Note: the PDK is modified. The flow below ran on ASAP7 with modified .lib files, in which the cells' delays, pin capacitances and power were randomly rescaled. The results are therefore not those of the original ASAP7. The other PDK files (.lef, .gds, wire RC) are unchanged.

### src/rtl/uge_window_max.sv
// ---------------------------------------------------------------------------
// uge_window_max
//   Streaming window-maximum stage. Takes unsigned samples over a valid/ready
//   handshake and tracks the running maximum with an unsigned >= compare, so a
//   tie replaces the stored value and O_idx names the last occurrence. After
//   WINDOW accepted samples it presents the maximum and its in-window index,
//   and holds them until the consumer takes the result.
//
//   Optional feature (compile-time macro UGE_WINDOW_MAX_OVERLAP_EN):
//     defined   - a new sample may be accepted in the same cycle the held
//                 result transfers, giving 1 sample/cycle sustained.
//     undefined - input is stalled for the whole hold phase, which costs one
//                 bubble cycle per window.
//
// Ports
//   CLK          clock, rising edge
//   ASYNCRESETN  asynchronous active-low reset
//   I            sample data (WIDTH bits, unsigned)
//   I_valid      sample valid
//   I_ready      block can accept a sample (0 while in reset)
//   O            window maximum (keeps the last result until the next window)
//   O_idx        index 0..WINDOW-1 of the reported maximum
//   O_valid      result valid
//   O_ready      consumer accepts the result
// ---------------------------------------------------------------------------
module uge_window_max #(
    parameter int WIDTH  = 2,
    parameter int WINDOW = 4,
    localparam int IDXW  = (WINDOW > 1) ? $clog2(WINDOW) : 1
) (
    input  logic             CLK,
    input  logic             ASYNCRESETN,
    input  logic [WIDTH-1:0] I,
    input  logic             I_valid,
    output logic             I_ready,
    output logic [WIDTH-1:0] O,
    output logic [IDXW-1:0]  O_idx,
    output logic             O_valid,
    input  logic             O_ready
);

    typedef enum logic [0:0] {
        ACCUM = 1'b0,
        HOLD  = 1'b1
    } state_t;

    localparam logic [IDXW-1:0]  LAST_IDX = IDXW'(WINDOW - 1);
    localparam logic [IDXW-1:0]  ONE_IDX  = IDXW'(1);
    localparam logic [IDXW-1:0]  ZERO_IDX = IDXW'(0);
    localparam logic [WIDTH-1:0] ZERO_VAL = WIDTH'(0);

    state_t           state_r;
    state_t           state_nxt_s;
    logic [IDXW-1:0]  count_r;
    logic [IDXW-1:0]  count_nxt_s;
    logic [WIDTH-1:0] max_r;
    logic [WIDTH-1:0] max_nxt_s;
    logic [IDXW-1:0]  idx_r;
    logic [IDXW-1:0]  idx_nxt_s;
    logic [WIDTH-1:0] o_r;
    logic [WIDTH-1:0] o_nxt_s;
    logic [IDXW-1:0]  o_idx_r;
    logic [IDXW-1:0]  o_idx_nxt_s;
    logic [WIDTH-1:0] cand_max_s;
    logic [IDXW-1:0]  cand_idx_s;
    logic             ready_s;
    logic             accept_s;
    logic             xfer_s;
    logic             last_s;

`ifdef UGE_WINDOW_MAX_OVERLAP_EN
    // The hold slot frees up in the same cycle the consumer takes it.
    assign ready_s = (state_r == ACCUM) | ((state_r == HOLD) & O_ready);
`else
    assign ready_s = (state_r == ACCUM);
`endif

    // Gate with the reset pin so ready drops the instant reset asserts.
    assign I_ready  = ready_s & ASYNCRESETN;
    assign accept_s = I_valid & I_ready;
    assign xfer_s   = (state_r == HOLD) & O_ready;
    assign last_s   = (count_r == LAST_IDX);

    assign O       = o_r;
    assign O_idx   = o_idx_r;
    assign O_valid = (state_r == HOLD);

    // Maximum/index the window would hold if the current sample is accepted.
    // count is 0 whenever a sample lands as index 0 (also in HOLD with overlap).
    always_comb begin
        cand_max_s = max_r;
        cand_idx_s = idx_r;
        if (count_r == ZERO_IDX) begin
            cand_max_s = I;
            cand_idx_s = ZERO_IDX;
        end else if (I >= max_r) begin
            cand_max_s = I;
            cand_idx_s = count_r;
        end else begin
            cand_max_s = max_r;
            cand_idx_s = idx_r;
        end
    end

    // Next-state and datapath update for the window FSM.
    always_comb begin
        state_nxt_s = state_r;
        count_nxt_s = count_r;
        max_nxt_s   = max_r;
        idx_nxt_s   = idx_r;
        o_nxt_s     = o_r;
        o_idx_nxt_s = o_idx_r;
        if (accept_s) begin
            max_nxt_s = cand_max_s;
            idx_nxt_s = cand_idx_s;
            if (last_s) begin
                count_nxt_s = ZERO_IDX;
                state_nxt_s = HOLD;
                o_nxt_s     = cand_max_s;
                o_idx_nxt_s = cand_idx_s;
            end else begin
                count_nxt_s = count_r + ONE_IDX;
                state_nxt_s = ACCUM;
            end
        end else if (xfer_s) begin
            state_nxt_s = ACCUM;
        end else begin
            state_nxt_s = state_r;
        end
    end

    // State and datapath registers.
    always_ff @(posedge CLK or negedge ASYNCRESETN) begin
        if (!ASYNCRESETN) begin
            state_r <= ACCUM;
            count_r <= ZERO_IDX;
            max_r   <= ZERO_VAL;
            idx_r   <= ZERO_IDX;
            o_r     <= ZERO_VAL;
            o_idx_r <= ZERO_IDX;
        end else begin
            state_r <= state_nxt_s;
            count_r <= count_nxt_s;
            max_r   <= max_nxt_s;
            idx_r   <= idx_nxt_s;
            o_r     <= o_nxt_s;
            o_idx_r <= o_idx_nxt_s;
        end
    end

endmodule

### config.mk
export PLATFORM = asap7
export DESIGN_NAME = uge_window_max
export DESIGN_NICKNAME = d
export VERILOG_FILES = /design/src/rtl/uge_window_max.sv
export SDC_FILE = /design/constraint.sdc
export NUM_CORES = 1
export LEC_CHECK = 0
export ABC_AREA = 1
export BUFFER_PORTS_ARGS = -buffer_cell BUFx2_ASAP7_75t_R
export CAP_MARGIN = 20
export CORE_MARGIN = 1
export CORE_UTILIZATION = 45
export CORNER = TC
export DETAILED_ROUTE_END_ITERATION = 8
export PLACE_DENSITY = 0.65
export SLEW_MARGIN = 30
export SYNTH_ARGS = -nofsm -noshare
export SYNTH_HDL_FRONTEND = slang
export SYNTH_SLANG_ARGS = --single-unit
export TC_NLDM_LIB_FILES = /design/modified/asap7sc7p5t_AO_RVT_TT_nldm_211120.lib /design/modified/asap7sc7p5t_INVBUF_RVT_TT_nldm_220122.lib /design/modified/asap7sc7p5t_OA_RVT_TT_nldm_211120.lib /design/modified/asap7sc7p5t_SIMPLE_RVT_TT_nldm_211120.lib /design/modified/asap7sc7p5t_SEQ_RVT_TT_nldm_220123.lib
### constraint.sdc
# times in ps, capacitances in fF
create_clock -name CLK -period 360 [get_ports CLK]
set_clock_uncertainty 10 [all_clocks]
set_input_delay 18 -clock CLK [delete_from_list [all_inputs] [get_ports CLK]]
set_output_delay 18 -clock CLK [all_outputs]
set_load 5 [all_outputs]
### asap7_excerpts/config.mk
# Some lines of asap7/config.mk
# The design's config.mk overrides what is set with ?=.
export DONT_USE_CELLS          = *x1p*_ASAP7* *xp*_ASAP7*
export DONT_USE_CELLS          += SDF* ICG*
export MIN_ROUTING_LAYER       ?= M2
export MIN_CLK_ROUTING_LAYER   ?= M4
export MAX_ROUTING_LAYER       ?= M7
### asap7_excerpts/tech.lef
# Some lines of asap7/lef/asap7_tech_1x_201209.lef
LAYER M1
  TYPE ROUTING ;
  DIRECTION VERTICAL ;
  PITCH 0.036 ;
  WIDTH 0.018 ;
END M1
LAYER M2
  TYPE ROUTING ;
  DIRECTION HORIZONTAL ;
  WIDTH 0.018 ;
  PITCH 0.045 0.036 ;
END M2
LAYER M3
  TYPE ROUTING ;
  DIRECTION VERTICAL ;
  PITCH 0.036 ;
  WIDTH 0.018 ;
END M3
LAYER M4
  TYPE ROUTING ;
  DIRECTION HORIZONTAL ;
  PITCH 0.048 ;
  WIDTH 0.024 ;
END M4
LAYER M5
  TYPE ROUTING ;
  DIRECTION VERTICAL ;
  PITCH 0.048 ;
  WIDTH 0.024 ;
END M5
LAYER M6
  TYPE ROUTING ;
  DIRECTION HORIZONTAL ;
  PITCH 0.064 ;
  WIDTH 0.032 ;
END M6
LAYER M7
  TYPE ROUTING ;
  DIRECTION VERTICAL ;
  PITCH 0.064 ;
  WIDTH 0.032 ;
  TYPE ROUTING ;
  DIRECTION VERTICAL ;
END M7
# Some lines of asap7/lef/asap7sc7p5t_28_R_1x_220121a.lef
SITE asap7sc7p5t
  CLASS CORE ;
  SIZE 0.054 BY 0.270 ;
END asap7sc7p5t
### asap7_excerpts/setRC.tcl
# Some lines of asap7/setRC.tcl
# kohm/um and fF/um, for estimates until the routed wires are extracted.
set_layer_rc -layer M2 -resistance 4.62311E-02 -capacitance 1.84542E-01
set_layer_rc -layer M3 -resistance 3.63251E-02 -capacitance 1.53955E-01
set_layer_rc -layer M4 -resistance 2.03083E-02 -capacitance 1.89434E-01
set_layer_rc -layer M5 -resistance 1.93005E-02 -capacitance 1.71593E-01
set_layer_rc -layer M6 -resistance 1.18619E-02 -capacitance 1.76146E-01
set_layer_rc -layer M7 -resistance 1.25311E-02 -capacitance 1.47030E-01
set_wire_rc -signal -resistance 3.23151E-02 -capacitance 1.73323E-01
set_wire_rc -clock -resistance 5.13971E-02 -capacitance 1.44549E-01
### asap7_excerpts/modified/cells.lib
/* Modified .lib (not the original ASAP7 values) */
/* Excerpt of the modified library that the flow read. It holds, for a selection of cell families,
   the type with the most total area after synthesis of run 1. Some cells of the worst setup path
   after layout of run 1 are included. Some of that path's arcs have their delay table, with only
   the index points near the path's slews and loads. The other tables are samples, cut to their
   first index points. All files have the units and conditions of the first. Everything else is left
   out. */
/* /design/modified/asap7sc7p5t_AO_RVT_TT_nldm_211120.lib (modified) */
library (asap7sc7p5t_AO_RVT_TT_nldm_211120) {
  delay_model : table_lookup;
  capacitive_load_unit (1,ff);
  leakage_power_unit : "1pW";
  time_unit : "1ps";
  voltage_unit : "1V";
  nom_voltage : 0.7;
  lu_table_template (delay_template_7x7_x1) {
    variable_1 : input_net_transition;
    variable_2 : total_output_net_capacitance;
  }
  cell (AO21x2_ASAP7_75t_R) {
    area : 0.10206;
    pin (Y) {
      direction : output;
      function : "(A1 * A2) + (B)";
      max_capacitance : 92.16;
      timing () {
        related_pin : "A2";
        timing_sense : positive_unate;
        timing_type : combinational;
        cell_rise (delay_template_7x7_x1) {
          index_1 ("40, 80, 160");
          index_2 ("1.44, 2.88");
          values ( \
            "25.6951, 28.8485", \
            "31.683, 34.893", \
            "39.6823, 43.0857" \
          );
        }
      }
    }
    pin (A1) {
      direction : input;
      capacitance : 0.589719;
    }
    pin (A2) {
      direction : input;
      capacitance : 0.606108;
    }
    pin (B) {
      direction : input;
      capacitance : 0.606793;
    }
  }
  cell (AOI21x1_ASAP7_75t_R) {
    area : 0.11664;
    leakage_power () {
      value : 60.9403;
    }
    pin (Y) {
      direction : output;
      function : "(!A1 * !B) + (!A2 * !B)";
      max_capacitance : 23.04;
    }
    pin (A1) {
      direction : input;
      capacitance : 1.17927;
    }
    pin (A2) {
      direction : input;
      capacitance : 1.02109;
    }
    pin (B) {
      direction : input;
      capacitance : 1.20243;
    }
  }
}
/* /design/modified/asap7sc7p5t_INVBUF_RVT_TT_nldm_220122.lib (modified) */
library (asap7sc7p5t_INVBUF_RVT_TT_nldm_211120) {
  lu_table_template (delay_template_7x7_x1) {
    variable_1 : input_net_transition;
    variable_2 : total_output_net_capacitance;
  }
  cell (BUFx6f_ASAP7_75t_R) {
    area : 0.1458;
    leakage_power () {
      value : 237.378;
    }
    pin (Y) {
      direction : output;
      function : "A";
      max_capacitance : 184.32;
      timing () {
        related_pin : "A";
        timing_sense : positive_unate;
        timing_type : combinational;
        cell_rise (delay_template_7x7_x1) {
          index_1 ("5, 10");
          index_2 ("2.88, 5.76");
          values ( \
            "7.93201, 9.23962", \
            "8.86675, 10.1717" \
          );
        }
      }
    }
    pin (A) {
      direction : input;
      capacitance : 1.39533;
    }
  }
  cell (INVx1_ASAP7_75t_R) {
    area : 0.04374;
    leakage_power () {
      value : 47.0661;
    }
    pin (Y) {
      direction : output;
      function : "!A";
      max_capacitance : 46.08;
    }
    pin (A) {
      direction : input;
      capacitance : 0.477345;
    }
  }
  cell (INVx5_ASAP7_75t_R) {
    area : 0.10206;
    pin (Y) {
      direction : output;
      function : "!A";
      max_capacitance : 184.32;
      timing () {
        related_pin : "A";
        timing_sense : negative_unate;
        timing_type : combinational;
        cell_rise (delay_template_7x7_x1) {
          index_1 ("5, 10, 20");
          index_2 ("5.76, 11.52, 23.04");
          values ( \
            "6.08702, 9.44942, 16.0729", \
            "7.41622, 10.7526, 17.3986", \
            "9.81518, 13.4567, 20.0274" \
          );
        }
      }
    }
    pin (A) {
      direction : input;
      capacitance : 2.23877;
    }
  }
}
/* /design/modified/asap7sc7p5t_OA_RVT_TT_nldm_211120.lib (modified) */
library (asap7sc7p5t_OA_RVT_TT_nldm_211120) {
  lu_table_template (delay_template_7x7_x1) {
    variable_1 : input_net_transition;
    variable_2 : total_output_net_capacitance;
  }
  power_lut_template (power_template_7x7_x1) {
    variable_1 : input_transition_time;
    variable_2 : total_output_net_capacitance;
  }
  cell (OAI21x1_ASAP7_75t_R) {
    area : 0.11664;
    leakage_power () {
      value : 95.2578;
    }
    pin (Y) {
      direction : output;
      function : "(!A1 * !A2) + (!B)";
      max_capacitance : 46.08;
      timing () {
        related_pin : "A1";
        timing_sense : negative_unate;
        timing_type : combinational;
        cell_rise (delay_template_7x7_x1) {
          index_1 ("5, 10, 20");
          index_2 ("0.72, 1.44, 2.88");
          values ( \
            "8.3686, 10.6769, 15.2581", \
            "9.59737, 11.9289, 16.539", \
            "12.1461, 14.5986, 19.2248" \
          );
        }
      }
      internal_power () {
        related_pin : "B";
        when : "(!A1 * A2)";
        rise_power (power_template_7x7_x1) {
          index_1 ("5, 10, 20");
          index_2 ("0.72, 1.44, 2.88");
          values ( \
            "0.227811, 0.230258, 0.234189", \
            "0.221175, 0.225606, 0.227217", \
            "0.218291, 0.219586, 0.224695" \
          );
        }
      }
    }
    pin (A1) {
      direction : input;
      capacitance : 1.24589;
    }
    pin (A2) {
      direction : input;
      capacitance : 1.0668;
    }
    pin (B) {
      direction : input;
      capacitance : 1.40077;
    }
  }
}
/* /design/modified/asap7sc7p5t_SIMPLE_RVT_TT_nldm_211120.lib (modified) */
library (asap7sc7p5t_SIMPLE_RVT_TT_nldm_211120) {
  lu_table_template (delay_template_7x7_x1) {
    variable_1 : input_net_transition;
    variable_2 : total_output_net_capacitance;
  }
  power_lut_template (power_template_7x7_x1) {
    variable_1 : input_transition_time;
    variable_2 : total_output_net_capacitance;
  }
  cell (AND2x2_ASAP7_75t_R) {
    area : 0.08748;
    leakage_power () {
      value : 92.8673;
    }
    pin (Y) {
      direction : output;
      function : "(A * B)";
      max_capacitance : 92.16;
    }
    pin (A) {
      direction : input;
      capacitance : 0.541325;
    }
    pin (B) {
      direction : input;
      capacitance : 0.589481;
    }
  }
  cell (AND3x4_ASAP7_75t_R) {
    area : 0.20412;
    pin (Y) {
      direction : output;
      function : "(A * B * C)";
      max_capacitance : 184.32;
      timing () {
        related_pin : "A";
        timing_sense : positive_unate;
        timing_type : combinational;
        cell_fall (delay_template_7x7_x1) {
          index_1 ("10, 20, 40, 80");
          index_2 ("2.88, 5.76, 11.52");
          values ( \
            "15.5839, 17.713, 21.2324", \
            "17.8463, 19.9674, 23.4903", \
            "22.2228, 24.3344, 27.8739", \
            "28.7919, 31.0941, 34.832" \
          );
        }
      }
    }
    pin (A) {
      direction : input;
      capacitance : 1.1143;
    }
    pin (B) {
      direction : input;
      capacitance : 1.06718;
    }
    pin (C) {
      direction : input;
      capacitance : 1.10297;
    }
  }
  cell (NAND2x2_ASAP7_75t_R) {
    area : 0.1458;
    leakage_power () {
      value : 133.204;
    }
    pin (Y) {
      direction : output;
      function : "(!A) + (!B)";
      max_capacitance : 92.16;
      timing () {
        related_pin : "A";
        timing_sense : negative_unate;
        timing_type : combinational;
        cell_rise (delay_template_7x7_x1) {
          index_1 ("5, 10, 20");
          index_2 ("1.44, 2.88, 5.76");
          values ( \
            "9.68952, 12.5435, 17.9159", \
            "11.2814, 14.0964, 19.6366", \
            "14.7073, 17.5686, 23.0637" \
          );
        }
      }
      internal_power () {
        related_pin : "B";
        rise_power (power_template_7x7_x1) {
          index_1 ("5, 10, 20");
          index_2 ("1.44, 2.88");
          values ( \
            "0.357935, 0.371668", \
            "0.343691, 0.356422", \
            "0.328875, 0.337778" \
          );
        }
      }
    }
    pin (A) {
      direction : input;
      capacitance : 1.53764;
    }
    pin (B) {
      direction : input;
      capacitance : 1.63162;
    }
  }
  cell (NOR2x1_ASAP7_75t_R) {
    area : 0.08748;
    leakage_power () {
      value : 56.6233;
    }
    pin (Y) {
      direction : output;
      function : "(!A * !B)";
      max_capacitance : 46.08;
      timing () {
        related_pin : "A";
        timing_sense : negative_unate;
        timing_type : combinational;
        cell_rise (delay_template_7x7_x1) {
          index_1 ("5, 10");
          index_2 ("0.72, 1.44, 2.88");
          values ( \
            "7.59685, 9.89336, 14.4175", \
            "8.8276, 11.1422, 15.6899" \
          );
        }
      }
    }
    pin (A) {
      direction : input;
      capacitance : 1.0314;
    }
    pin (B) {
      direction : input;
      capacitance : 1.0477;
    }
  }
  cell (OR3x1_ASAP7_75t_R) {
    area : 0.08748;
    leakage_power () {
      value : 71.1263;
    }
    pin (Y) {
      direction : output;
      function : "(A) + (B) + (C)";
      max_capacitance : 46.08;
      timing () {
        related_pin : "A";
        timing_sense : positive_unate;
        timing_type : combinational;
        cell_rise (delay_template_7x7_x1) {
          index_1 ("10, 20");
          index_2 ("2.88, 5.76, 11.52");
          values ( \
            "13.1229, 19.4058, 31.8983", \
            "14.7117, 21.0084, 33.5151" \
          );
        }
      }
    }
    pin (A) {
      direction : input;
      capacitance : 0.621084;
    }
    pin (B) {
      direction : input;
      capacitance : 0.580715;
    }
    pin (C) {
      direction : input;
      capacitance : 0.581015;
    }
  }
  cell (TIEHIx1_ASAP7_75t_R) {
    area : 0.04374;
    leakage_power () {
      value : 0.429648;
    }
    pin (H) {
      direction : output;
      function : "1";
    }
  }
  cell (XOR2x2_ASAP7_75t_R) {
    area : 0.16038;
    leakage_power () {
      value : 208.187;
    }
    pin (Y) {
      direction : output;
      function : "(A * !B) + (!A * B)";
      max_capacitance : 92.16;
      timing () {
        related_pin : "A";
        timing_sense : positive_unate;
        timing_type : combinational;
        when : "!B";
        cell_rise (delay_template_7x7_x1) {
          index_1 ("5, 10, 20");
          index_2 ("1.44, 2.88, 5.76");
          values ( \
            "19.9337, 23.3144, 29.1083", \
            "20.9776, 24.3559, 30.1497", \
            "22.9131, 26.2757, 32.0493" \
          );
        }
      }
    }
    pin (A) {
      direction : input;
      capacitance : 0.837962;
    }
    pin (B) {
      direction : input;
      capacitance : 0.884548;
    }
  }
}
/* /design/modified/asap7sc7p5t_SEQ_RVT_TT_nldm_220123.lib (modified) */
library (asap7sc7p5t_SEQ_RVT_TT_nldm_220123) {
  lu_table_template (delay_template_7x7) {
    variable_1 : input_net_transition;
    variable_2 : total_output_net_capacitance;
  }
  power_lut_template (passive_power_template_7x1) {
    variable_1 : input_transition_time;
  }
  cell (DFFASRHQNx1_ASAP7_75t_R) {
    area : 0.37908;
    leakage_power () {
      value : 204.874;
    }
    pin (QN) {
      direction : output;
      function : "IQN";
      max_capacitance : 46.08;
      timing () {
        related_pin : "CLK";
        timing_sense : non_unate;
        timing_type : rising_edge;
        cell_fall (delay_template_7x7) {
          index_1 ("10, 20");
          index_2 ("1.44, 2.88, 5.76, 11.52");
          values ( \
            "37.7105, 43.4356, 51.8959, 65.5162", \
            "39.8266, 45.5529, 54.0148, 67.6362" \
          );
        }
      }
    }
    pin (CLK) {
      direction : input;
      capacitance : 0.50456;
      internal_power () {
        when : "(!D * !RESETN * !SETN * !QN)";
        rise_power (passive_power_template_7x1) {
          index_1 ("5, 10, 20");
          values ( \
            "0.136177, 0.134695, 0.132206" \
          );
        }
      }
    }
    pin (D) {
      direction : input;
      capacitance : 0.61223;
    }
    pin (RESETN) {
      direction : input;
      capacitance : 0.806371;
    }
    pin (SETN) {
      direction : input;
      capacitance : 1.1766;
    }
    ff (IQN,IQNN) {
      clear : "!SETN";
      clocked_on : "CLK";
      next_state : "!D";
      preset : "!RESETN";
    }
  }
}
# results with the modified .lib
Cells and area after synthesis of run 1, for the excerpt's cell types

Cells by type:

| cell type                    | count | total area (um^2) |
|---|---|---|
| DFFASRHQNx1                  | 11    | 4.170 |
| OAI21x1                      | 11    | 1.283 |
| NAND2x2                      | 4     | 0.583 |
| INVx1                        | 10    | 0.437 |
| NOR2x1                       | 5     | 0.437 |
| XOR2x2                       | 2     | 0.321 |
| AND2x2                       | 3     | 0.262 |
| OR3x1                        | 3     | 0.262 |
| AND3x4                       | 1     | 0.204 |
| BUFx6f                       | 1     | 0.146 |
| AOI21x1                      | 1     | 0.117 |
| AO21x2                       | 1     | 0.102 |
| INVx5                        | 1     | 0.102 |
| TIEHIx1                      | 1     | 0.044 |
| types not in the excerpt (6) | 13    | 1.064 |
| all cells                    | 68    | 9.535 |

Slew, load and delay along the final worst setup path of run 1

With extracted wires. A load is pins plus wire; the timer also models wire resistance, so a delay can differ from the table's value at that load.

Path kind: register to register
Launch clock arrival: 21.4 ps

Arcs:

| cell type   | arc     | edge in and out | wire delay to the input (ps) | input transition (ps) | fanout | load (fF) | arc delay (ps) |
|---|---|---|---|---|---|---|---|
| DFFASRHQNx1 | CLK->QN | rise->fall      | 0.0                          | 12.0                  | 4      | 3.62      | 45.9 |
| AND3x4      | A->Y    | fall->fall      | 0.2                          | 27.8                  | 4      | 4.92      | 20.9 |
| INVx5       | A->Y    | fall->rise      | 0.4                          | 10.1                  | 7      | 7.24      | 8.1 |
| OR3x1       | A->Y    | rise->rise      | 0.2                          | 11.6                  | 8      | 11.31     | 31.1 |
| AO21x2      | A2->Y   | rise->rise      | 1.0                          | 59.2                  | 1      | 0.87      | 27.3 |

Data arrival time: 156.6 ps
Required time: 361.1 ps
Setup slack: 204.5 ps

# results with the modified .lib
==> results of run 1 <==
==> state kept, by name, summed over array words and instances (netlist names) <==
signal   flops
O            2
idx_r        2
count_r      2
O_idx        2
max_r        2
O_valid      1
==> through the flow <==
step / utilization [%] / area [um^2]
after global routing: 61.8 / 12.1
after CTS: 61.5 / 12.0
after global placement: 59.0 / 11.6
final: 61.8 / 12.1
after detailed placement: 59.0 / 11.6
after floorplan: - / 9.97
==> cell type report <==
| type | instances | share of cell area, % |
|---|---|---|
| clock buffer | 3 | 1.81 |
| clock inverter | 1 | 0.361 |
| inverter | 14 | 5.90 |
| multi-input combinational | 41 | 36.8 |
| sequential | 11 | 34.4 |
| tap | 32 | 7.70 |
| tie | 11 | 3.97 |
| timing repair buffer | 15 | 9.03 |
==> where the power goes <==
| part | switching (W) | internal (W) | total (W) |
|---|---|---|---|
| registers | 0.0000124 | 0.0000295 | 0.0000419 |
| logic | 0.0000633 | 0.0000317 | 0.0000950 |
| clock network | 0.0000126 | 0.00000808 | 0.0000207 |
| total | 0.0000883 | 0.0000694 | 0.000158 |
==> logic make-up after synthesis <==
logic type,Yosys count
AND/OR/NAND/NOR,25
other,1
flip-flops,11
XOR/XNOR,2
buffers and inverters,15
AO/OA/AOI/OAI,14
==> placed cells by master (no fill, tap or decap), drive strengths merged <==
cell       instances
OR2                2
INV               15
TIEHI             11
OAI21             11
AO21               2
OR4                1
AND2               3
AND3               3
BUF               18
AOI21              1
NOR2               5
NAND2              8
XOR2               2
DFFASRHQN         11
OR3                3
==> how the worst min path moves through the flow <==
stage                           start        to  slack, ps
final                     ASYNCRESETN      O[0]          5
after global routing      ASYNCRESETN      O[0]          6
after CTS                     O_ready   O_valid        0.3
after detailed placement  ASYNCRESETN  idx_r[1]         10
after global placement    ASYNCRESETN      O[0]         11
after floorplan           ASYNCRESETN      O[0]         -5
==> worst min-delay path, delay by kind of cell <==
family,cells,cell delay [ps]
buf+inv,3,35
==> repair_timing <==
action | CTS | global route
gates resized for setup | 0 | 0
hold buffers | 3 | 1
endpoints found under the hold margin | 12 | 1
==> layer usage <==
metal	vias up	track usage (%)	wire [um]
M7	-	0	0
M1	254	-	-
M3	27	8.98	72
M2	331	9.91	57
M4	9	2.16	11
M6	0	0	0
M5	0	3.01	7
==> flow_summary.json, run 1 <==
{
  "status": "finished clean",
  "num_vias": 621,
  "grt-ovfl-total": 0,
  "peakVddDrop_uv": 3290,
  "die_w_um": 6.60,
  "synth_top_area_cell": "DFFASRHQNx1",
  "io_buffers": 11,
  "grt_pass1_vias": 620,
  "synth_warnings": 1,
  "finalHoldViolCount": 0,
  "whs_ps": 4.73,
  "criticalPathCategory": "register to register",
  "placedCellCount": 120,
  "ios": 12,
  "finalPower_w": 0.000158,
  "drt-total-wl_um": 148,
  "fin_ws_ps": 205,
  "cp-end-kind": "register",
  "seq_area_um2": 4.17,
  "cts_max_path_buffers": 2,
  "drv_cap": 0,
  "multiInputGateArea_um2": 4.46,
  "wire_per_inst_um": 1.16,
  "place_ws_ps": 205,
  "final_cell_count_no_fill": 128,
  "initial_utilization_pct": 48.7,
  "cts_setup_buffers": 0,
  "yosysSeqAreaShare_pct": 43.7,
  "r2r_setup_slack_ps": 205,
  "grt_usage_pct": 4.86,
  "die_y_um": 6.60,
  "hpwl_um": 119,
  "synth_cell_types": 20,
  "cts.sinks": 11,
  "p_leak_nw": 5.05,
  "fillCellCount": 119,
  "synth_compound_area_share_pct": 16.7,
  "endpoint": "O[1]",
  "cp.arrival_ps": 157,
  "ctsRootBufferMaster": "BUFx2",
  "vias_per_cell": 4.85,
  "worst_setup_path_startpoint": "O_valid",
  "rr_startpoint": "O_valid",
  "drt_pre_antenna_iters": 2,
  "synthAdderAreaFrac_pct": 0,
  "async_flop_share_pct": 100,
  "synth_top_cells_by_count": "DFFASRHQNx1 (11), OAI21x1 (11), INVx1 (10)",
  "synth_comb_area_leader": "simple AND/OR/NAND/NOR gates",
  "grt_pass1_wl_um": 257,
  "synthCells": 68,
  "drc": 0,
  "place_congestion": 0.483,
  "finalSetupViolations": 0,
  "cts_tree": "built",
  "nets": 103,
  "path_buf_inv": 1,
  "synth_seq_cells": 11,
  "clk_latency_ps": 21,
  "path_cells": "AND3x4 > INVx5 > OR3x1 > AO21x2",
  "core_um2": 19.6,
  "drv_slew": 0,
  "period_share_pct": 43.2,
  "ys.flop_type": "DFFASRHQNx1",
  "postRouteAntennaNets": 0,
  "relSlewSlack_pct": 81.5,
  "numCtsBuffers": 3,
  "dieArea_um2": 43.6,
  "worstHoldPathType": "primary input to asynchronous set/reset pin",
  "rows": 16,
  "slowest_stage": "DFFASRHQNx1",
  "clk_pin_slew_ps": 12,
  "htreeDepth": 1,
  "critPathLaunchType": "register",
  "synth_area_leaders": "DFFASRHQNx1 (44%), OAI21x1 (13%), NAND2x2 (6.1%)",
  "worstMarginPinSlew_ps": 59.2,
  "cpPeakStageDelay_ps": 46,
  "power_density_nw_per_um2": 13000,
  "syn_avg_cell_area_um2": 0.140,
  "synthSimpleGateAreaFrac_pct": 26.8,
  "yosys.area.top_type_share_pct": 43.7,
  "r2r_end": "O[1]",
  "worstPathRequired_ps": 361,
  "path_depth": 4,
  "setup_tns_ps": 0,
  "cp_max_fo": 8,
  "period_needed_ps": 155,
  "drive_above_1_share_pct": 36.5,
  "synth-xor-area-share_pct": 3.36,
  "grt_max_degree": 12,
  "synthToLayoutAreaGrowth_pct": 27.1,
  "drtIter0Drc": 10,
  "syn-cell-area_um2": 9.54,
  "r2r_cells": 4,
  "crit_family": "simple AND/OR/NAND/NOR gates",
  "rsz0062_at_grt": "no",
  "fmax_mhz": 6430,
  "antenna_cells": 0
}
Power figures use the tool's default switching activity.
==> run 2, diff against run 1 <==
- PLACE_DENSITY: 0.65 -> 0.68
- clock period: 360 -> 130 ps (I/O delays scaled with it)
# results with the modified .lib
==> flow_summary.json, run 2 (synthesis results as in run 1) <==
{
  "status": "finished, violations left",
  "violations": "negative setup slack",
  "core_um2": 19.6,
  "p_sw_share_pct": 50.5,
  "grt_pass1_wl_um": 277,
  "cpPeakStageDelay_ps": 43,
  "num_vias": 669,
  "drv_slew": 0,
  "drt_pre_antenna_iters": 2,
  "power_density_nw_per_um2": 37900,
  "path_cells": "NAND2x1 > AOI21x1 > OAI21x1 > NAND2x2 > OAI21x1",
  "grt_max_degree": 10,
  "grt_usage_pct": 5.25,
  "worstHoldPathType": "primary input to asynchronous set/reset pin",
  "finalHoldViolCount": 0,
  "final_cell_mix": "BUFx2 (21), DFFASRHQNx1 (11), TIEHIx1 (11), OAI21x1 (11), INVx1 (10)",
  "die_w_um": 6.60,
  "finalSetupViolations": 7,
  "timing.critical_path.mode_cell": "OAI21x1",
  "clk_pin_slew_ps": 12,
  "drt-total-wl_um": 159,
  "place_ws_ps": -6.05,
  "relSlewSlack_pct": 89.6,
  "cp-end-kind": "register",
  "clk_latency_ps": 22,
  "place_area_um2": 12.4,
  "p_int_w": 0.000253,
  "fmax_mhz": 7240,
  "htreeDepth": 1,
  "nets": 116,
  "drc": 0,
  "criticalPathCategory": "register to register",
  "drv_cap": 0,
  "wl_m4_um": 10,
  "ios": 12,
  "period_share_pct": 106,
  "wire_per_inst_um": 1.13,
  "fin_ws_ps": -8.04,
  "final_common_cell": "BUFx2",
  "peakVddDrop_uv": 11300,
  "ctsRootBufferMaster": "BUFx2",
  "cp_max_fo": 3,
  "cp.arrival_ps": 139,
  "drtIter0Drc": 1,
  "critPathLaunchType": "register",
  "drive_above_1_share_pct": 45.9,
  "grt-ovfl-total": 0,
  "vias_per_cell": 4.74,
  "comb_power_share_pct": 61.7,
  "cts.sinks": 11,
  "worstPathRequired_ps": 131,
  "worstMarginPinSlew_ps": 33.2,
  "pwr-share-clk_pct": 17.5,
  "period_needed_ps": 138,
  "p_sw_w": 0.000258,
  "antenna_cells": 0,
  "numCtsBuffers": 3,
  "p_leak_nw": 6.19,
  "m3_wirelength_um": 88,
  "rows": 16,
  "synthToLayoutAreaGrowth_pct": 41.4,
  "cts_max_path_buffers": 2,
  "cts_tree": "built",
  "dieArea_um2": 43.6,
  "rsz0062_at_grt": "yes",
  "whs_ps": 1.51,
  "crit_family": "compound AO/OA/AOI/OAI gates",
  "path_buf_inv": 0,
  "die_y_um": 6.60,
  "fin_area_um2": 13.5,
  "seqPwrFrac_pct": 20.8,
  "initial_utilization_pct": 48.7,
  "grt_pass1_vias": 702,
  "slowest_stage": "DFFASRHQNx1",
  "io_buffers": 11,
  "hpwl_um": 123,
  "wl_m2_um": 54,
  "place_congestion": 0.489,
  "postRouteAntennaNets": 0,
  "fillCellCount": 103
}
==> run 2: cell types whose count changed in the layout (fill, tap and decap cells not counted), sizes merged <==
| cell | change |
|---|---|
| INV | -1 |
| BUF | +14 |
==> run 2: area by class of cell <==
type,instances,area [um^2],share of cell area (%)
repair buffers,28,2.25,16.6
multi-input cells,41,4.52,33.5
inverters,14,0.714,5.30
flip-flops and latches,11,4.17,30.9
clock buffers,4,0.423,3.14
well taps,32,0.933,6.92
tie cells,11,0.481,3.57
==> run 2: path summary, 6_finish.rpt <==
check / slack, ps / start / cells after the start / to
max: -8 / max_r[1] / 5 / O[0]
min: 2 / ASYNCRESETN / 5 / count_r[0]
max reg2reg: -8 / max_r[1] / 5 / O[0]
min reg2reg: 35 / O_idx[1] / 3 / O_idx[1]
max in group asynchronous: 82 / ASYNCRESETN / 6 / max_r[0]
min in group CLK: 4 / O_ready / 5 / O_valid
==> run 2: worst reg2reg max path: stages, from the launching register on <==
cell and delay [ps]:
DFFASRHQNx1 43, NAND2x1 19, AOI21x1 18, OAI21x1 17, NAND2x2 11, OAI21x1 10
==> run 2: through the flow <==
stage	setup TNS [ps]	utilization (%)	cells	power [W]
5_1_grt	-80.8	68.8	141	0.000533
4_1_cts	-39.8	68.8	141	0.000513
3_3_place_gp	-20.6	63.3	129	0.000411
6_report	-45.6	68.8	141	0.000511
3_5_place_dp	-32.2	63.3	129	0.000414
2_1_floorplan	-51.3	-	78	0.000333
==> run 2: what timing repair did <==
action | in CTS | in global routing
pin swaps | 3 | 5
endpoints found under the setup margin | 7 | 7
setup buffers | 1 | 0
resized for setup | 1 | 0
endpoints found under the hold margin | 12 | 0
hold buffers | 7 | 0
==> run 2: metal layers <==
layer / vias up / global-route usage, % / part of all wire, %
M7: - / 0 / 0
M6: 0 / 0 / 0
M5: 0 / 2.81 / 3.1
M4: 10 / 1.96 / 6.3
M3: 26 / 11.6 / 55
M2: 353 / 9.19 / 34
M1: 280 / - / -
==> run 2: power groups by stage <==
stage	clock network [W]	logic, W	registers [W]
floorplan	0	0.000221	0.000113
global placement	0	0.000303	0.000108
detailed placement	0	0.000305	0.000109
finish	0.0000894	0.000315	0.000106
global route	0.0000927	0.000331	0.000109
CTS	0.0000893	0.000317	0.000107
==> run 3, diff against run 2 <==
- CELL_PAD_IN_SITES_DETAIL_PLACEMENT: not set -> 1
- CELL_PAD_IN_SITES_GLOBAL_PLACEMENT: not set -> 2
- CORE_ASPECT_RATIO: not set -> 1.5
- CORE_UTILIZATION: 45 -> 32
- PLACE_DENSITY: 0.68 -> 0.72
# results with the modified .lib
==> flow_summary.json, run 3 (synthesis results as in run 1) <==
{
  "die_w_um": 6.46,
  "clk_latency_ps": 21,
  "io_buffers": 11,
  "p_leak_nw": 6.09,
  "antenna_cells": 0,
  "vias_per_cell": 4.42,
  "cts_tree": "built",
  "synthToLayoutAreaGrowth_pct": 45.3,
  "die_y_um": 8.69,
  "cp-end-kind": "register",
  "period_needed_ps": 134,
  "rows": 24,
  "rsz0062_at_grt": "yes",
  "drt-total-wl_um": 185,
  "slowest_stage": "DFFASRHQNx1",
  "htreeDepth": 1,
  "wire_per_inst_um": 1.18,
  "period_share_pct": 103,
  "cts_max_path_buffers": 2,
  "num_vias": 694,
  "fin_area_um2": 13.9,
  "place_congestion": 0.495,
  "power_density_nw_per_um2": 35100,
  "finalPower_w": 0.000486,
  "dieArea_um2": 56.1,
  "worstHoldPathType": "primary input to register",
  "initial_utilization_pct": 33.2,
  "grt-ovfl-total": 0,
  "drv_slew": 0,
  "finalHoldViolCount": 0,
  "grt_usage_pct": 4.43,
  "grt_pass1_wl_um": 304,
  "drv_cap": 0,
  "peakVddDrop_uv": 7950,
  "drtIter0Drc": 0,
  "drive_above_1_share_pct": 45.0,
  "nets": 116,
  "grt_max_degree": 9,
  "violations": "negative setup slack",
  "critPathLaunchType": "register",
  "criticalPathCategory": "register to register",
  "cp_max_fo": 3,
  "drt_pre_antenna_iters": 1,
  "cts.sinks": 11,
  "timing.critical_path.mode_cell": "OAI21x1",
  "grt_pass1_vias": 726,
  "finalSetupViolations": 6,
  "drc": 0,
  "fin_ws_ps": -4.43,
  "fmax_mhz": 7440,
  "final_cell_mix": "BUFx2 (21), DFFASRHQNx1 (11), TIEHIx1 (11), INVx1 (11), OAI21x1 (11)",
  "postRouteAntennaNets": 0,
  "cpPeakStageDelay_ps": 38,
  "core_um2": 28.7,
  "cp.arrival_ps": 141,
  "ios": 12,
  "status": "finished, violations left",
  "relSlewSlack_pct": 90.1,
  "ctsRootBufferMaster": "BUFx2",
  "final_common_cell": "BUFx2",
  "hpwl_um": 152,
  "worstMarginPinSlew_ps": 31.7,
  "numCtsBuffers": 3,
  "clk_pin_slew_ps": 12,
  "place_area_um2": 12.9,
  "worstPathRequired_ps": 137,
  "path_cells": "BUFx3 > NOR2x2 > AOI21x1 > NOR2x1 > OAI21x1 > OAI21x1"
}
run 3: final cells by class:
cell class,count,area (um^2)
Clock buffer,3,0.219
Tap cell,48,1.40
Inverter,14,0.714
Fill cell,216,14.8
Sequential cell,11,4.17
Tie cell,11,0.481
Timing Repair Buffer,28,2.25
Clock inverter,1,0.0437
Multi-Input combinational cell,41,4.58
run 3: critical path: cells and delay by family, from the launching register on:
kind                   cells  cell delay (ps)
buffers and inverters      1               12
AO/OA/AOI/OAI              3               45
flip-flops                 1               38
AND/OR/NAND/NOR            2               23
run 3: stage by stage:
step	setup TNS [ps]	instances	hold WS, ps	util, %	setup slack, ps
finish	-13.8	157	4.65	48.3	-4.43
global route	-38.3	157	4.05	48.3	-8.78
global placement	-5.89	145	-5.65	44.9	-1.58
detailed placement	-22.6	145	-5.68	44.9	-3.76
floorplan	-51.3	78	-16.8	-	-9.31
CTS	-13.7	157	3.23	48.3	-4.71
run 3: layer usage:
layer,up-vias,share of wire (%),GRT usage [%],wire length (um)
M1,280,-,-,-
M2,381,32,7.17,60
M7,-,0,0,0
M5,0,4.3,1.98,8
M6,0,0,0,0
M4,14,4.3,1.50,8
M3,19,58,10.6,108
run 3: path summary, 6_finish.rpt:
| kind | cells after the start | start | endpoint | slack (ps) |
|---|---|---|---|---|
| max | 6 | max_r[1] | idx_r[0] | -4 |
| min | 5 | O_ready | O_valid | 5 |
| max reg2reg | 6 | max_r[1] | idx_r[0] | -4 |
| min reg2reg | 3 | O_idx[0] | O_idx[0] | 36 |
| max in group asynchronous | 6 | ASYNCRESETN | max_r[0] | 79 |
| min in group asynchronous | 5 | ASYNCRESETN | count_r[0] | 5 |
run 3: power breakdown:
part	switching (W)	total, W	internal, W
Sequential	0.0000240	0.000106	0.0000818
Clock	0.0000357	0.0000581	0.0000224
Combinational	0.000200	0.000322	0.000122
run 3: timing repair:
item | 4_1_cts | 5_1_grt
pin swaps | 7 | 1
cloned | 0 | 0
endpoints found under the setup margin | 7 | 7
hold buffers | 7 | 0
setup buffers | 1 | 0
hold endpoints to repair | 12 | 0
resized for setup | 2 | 0
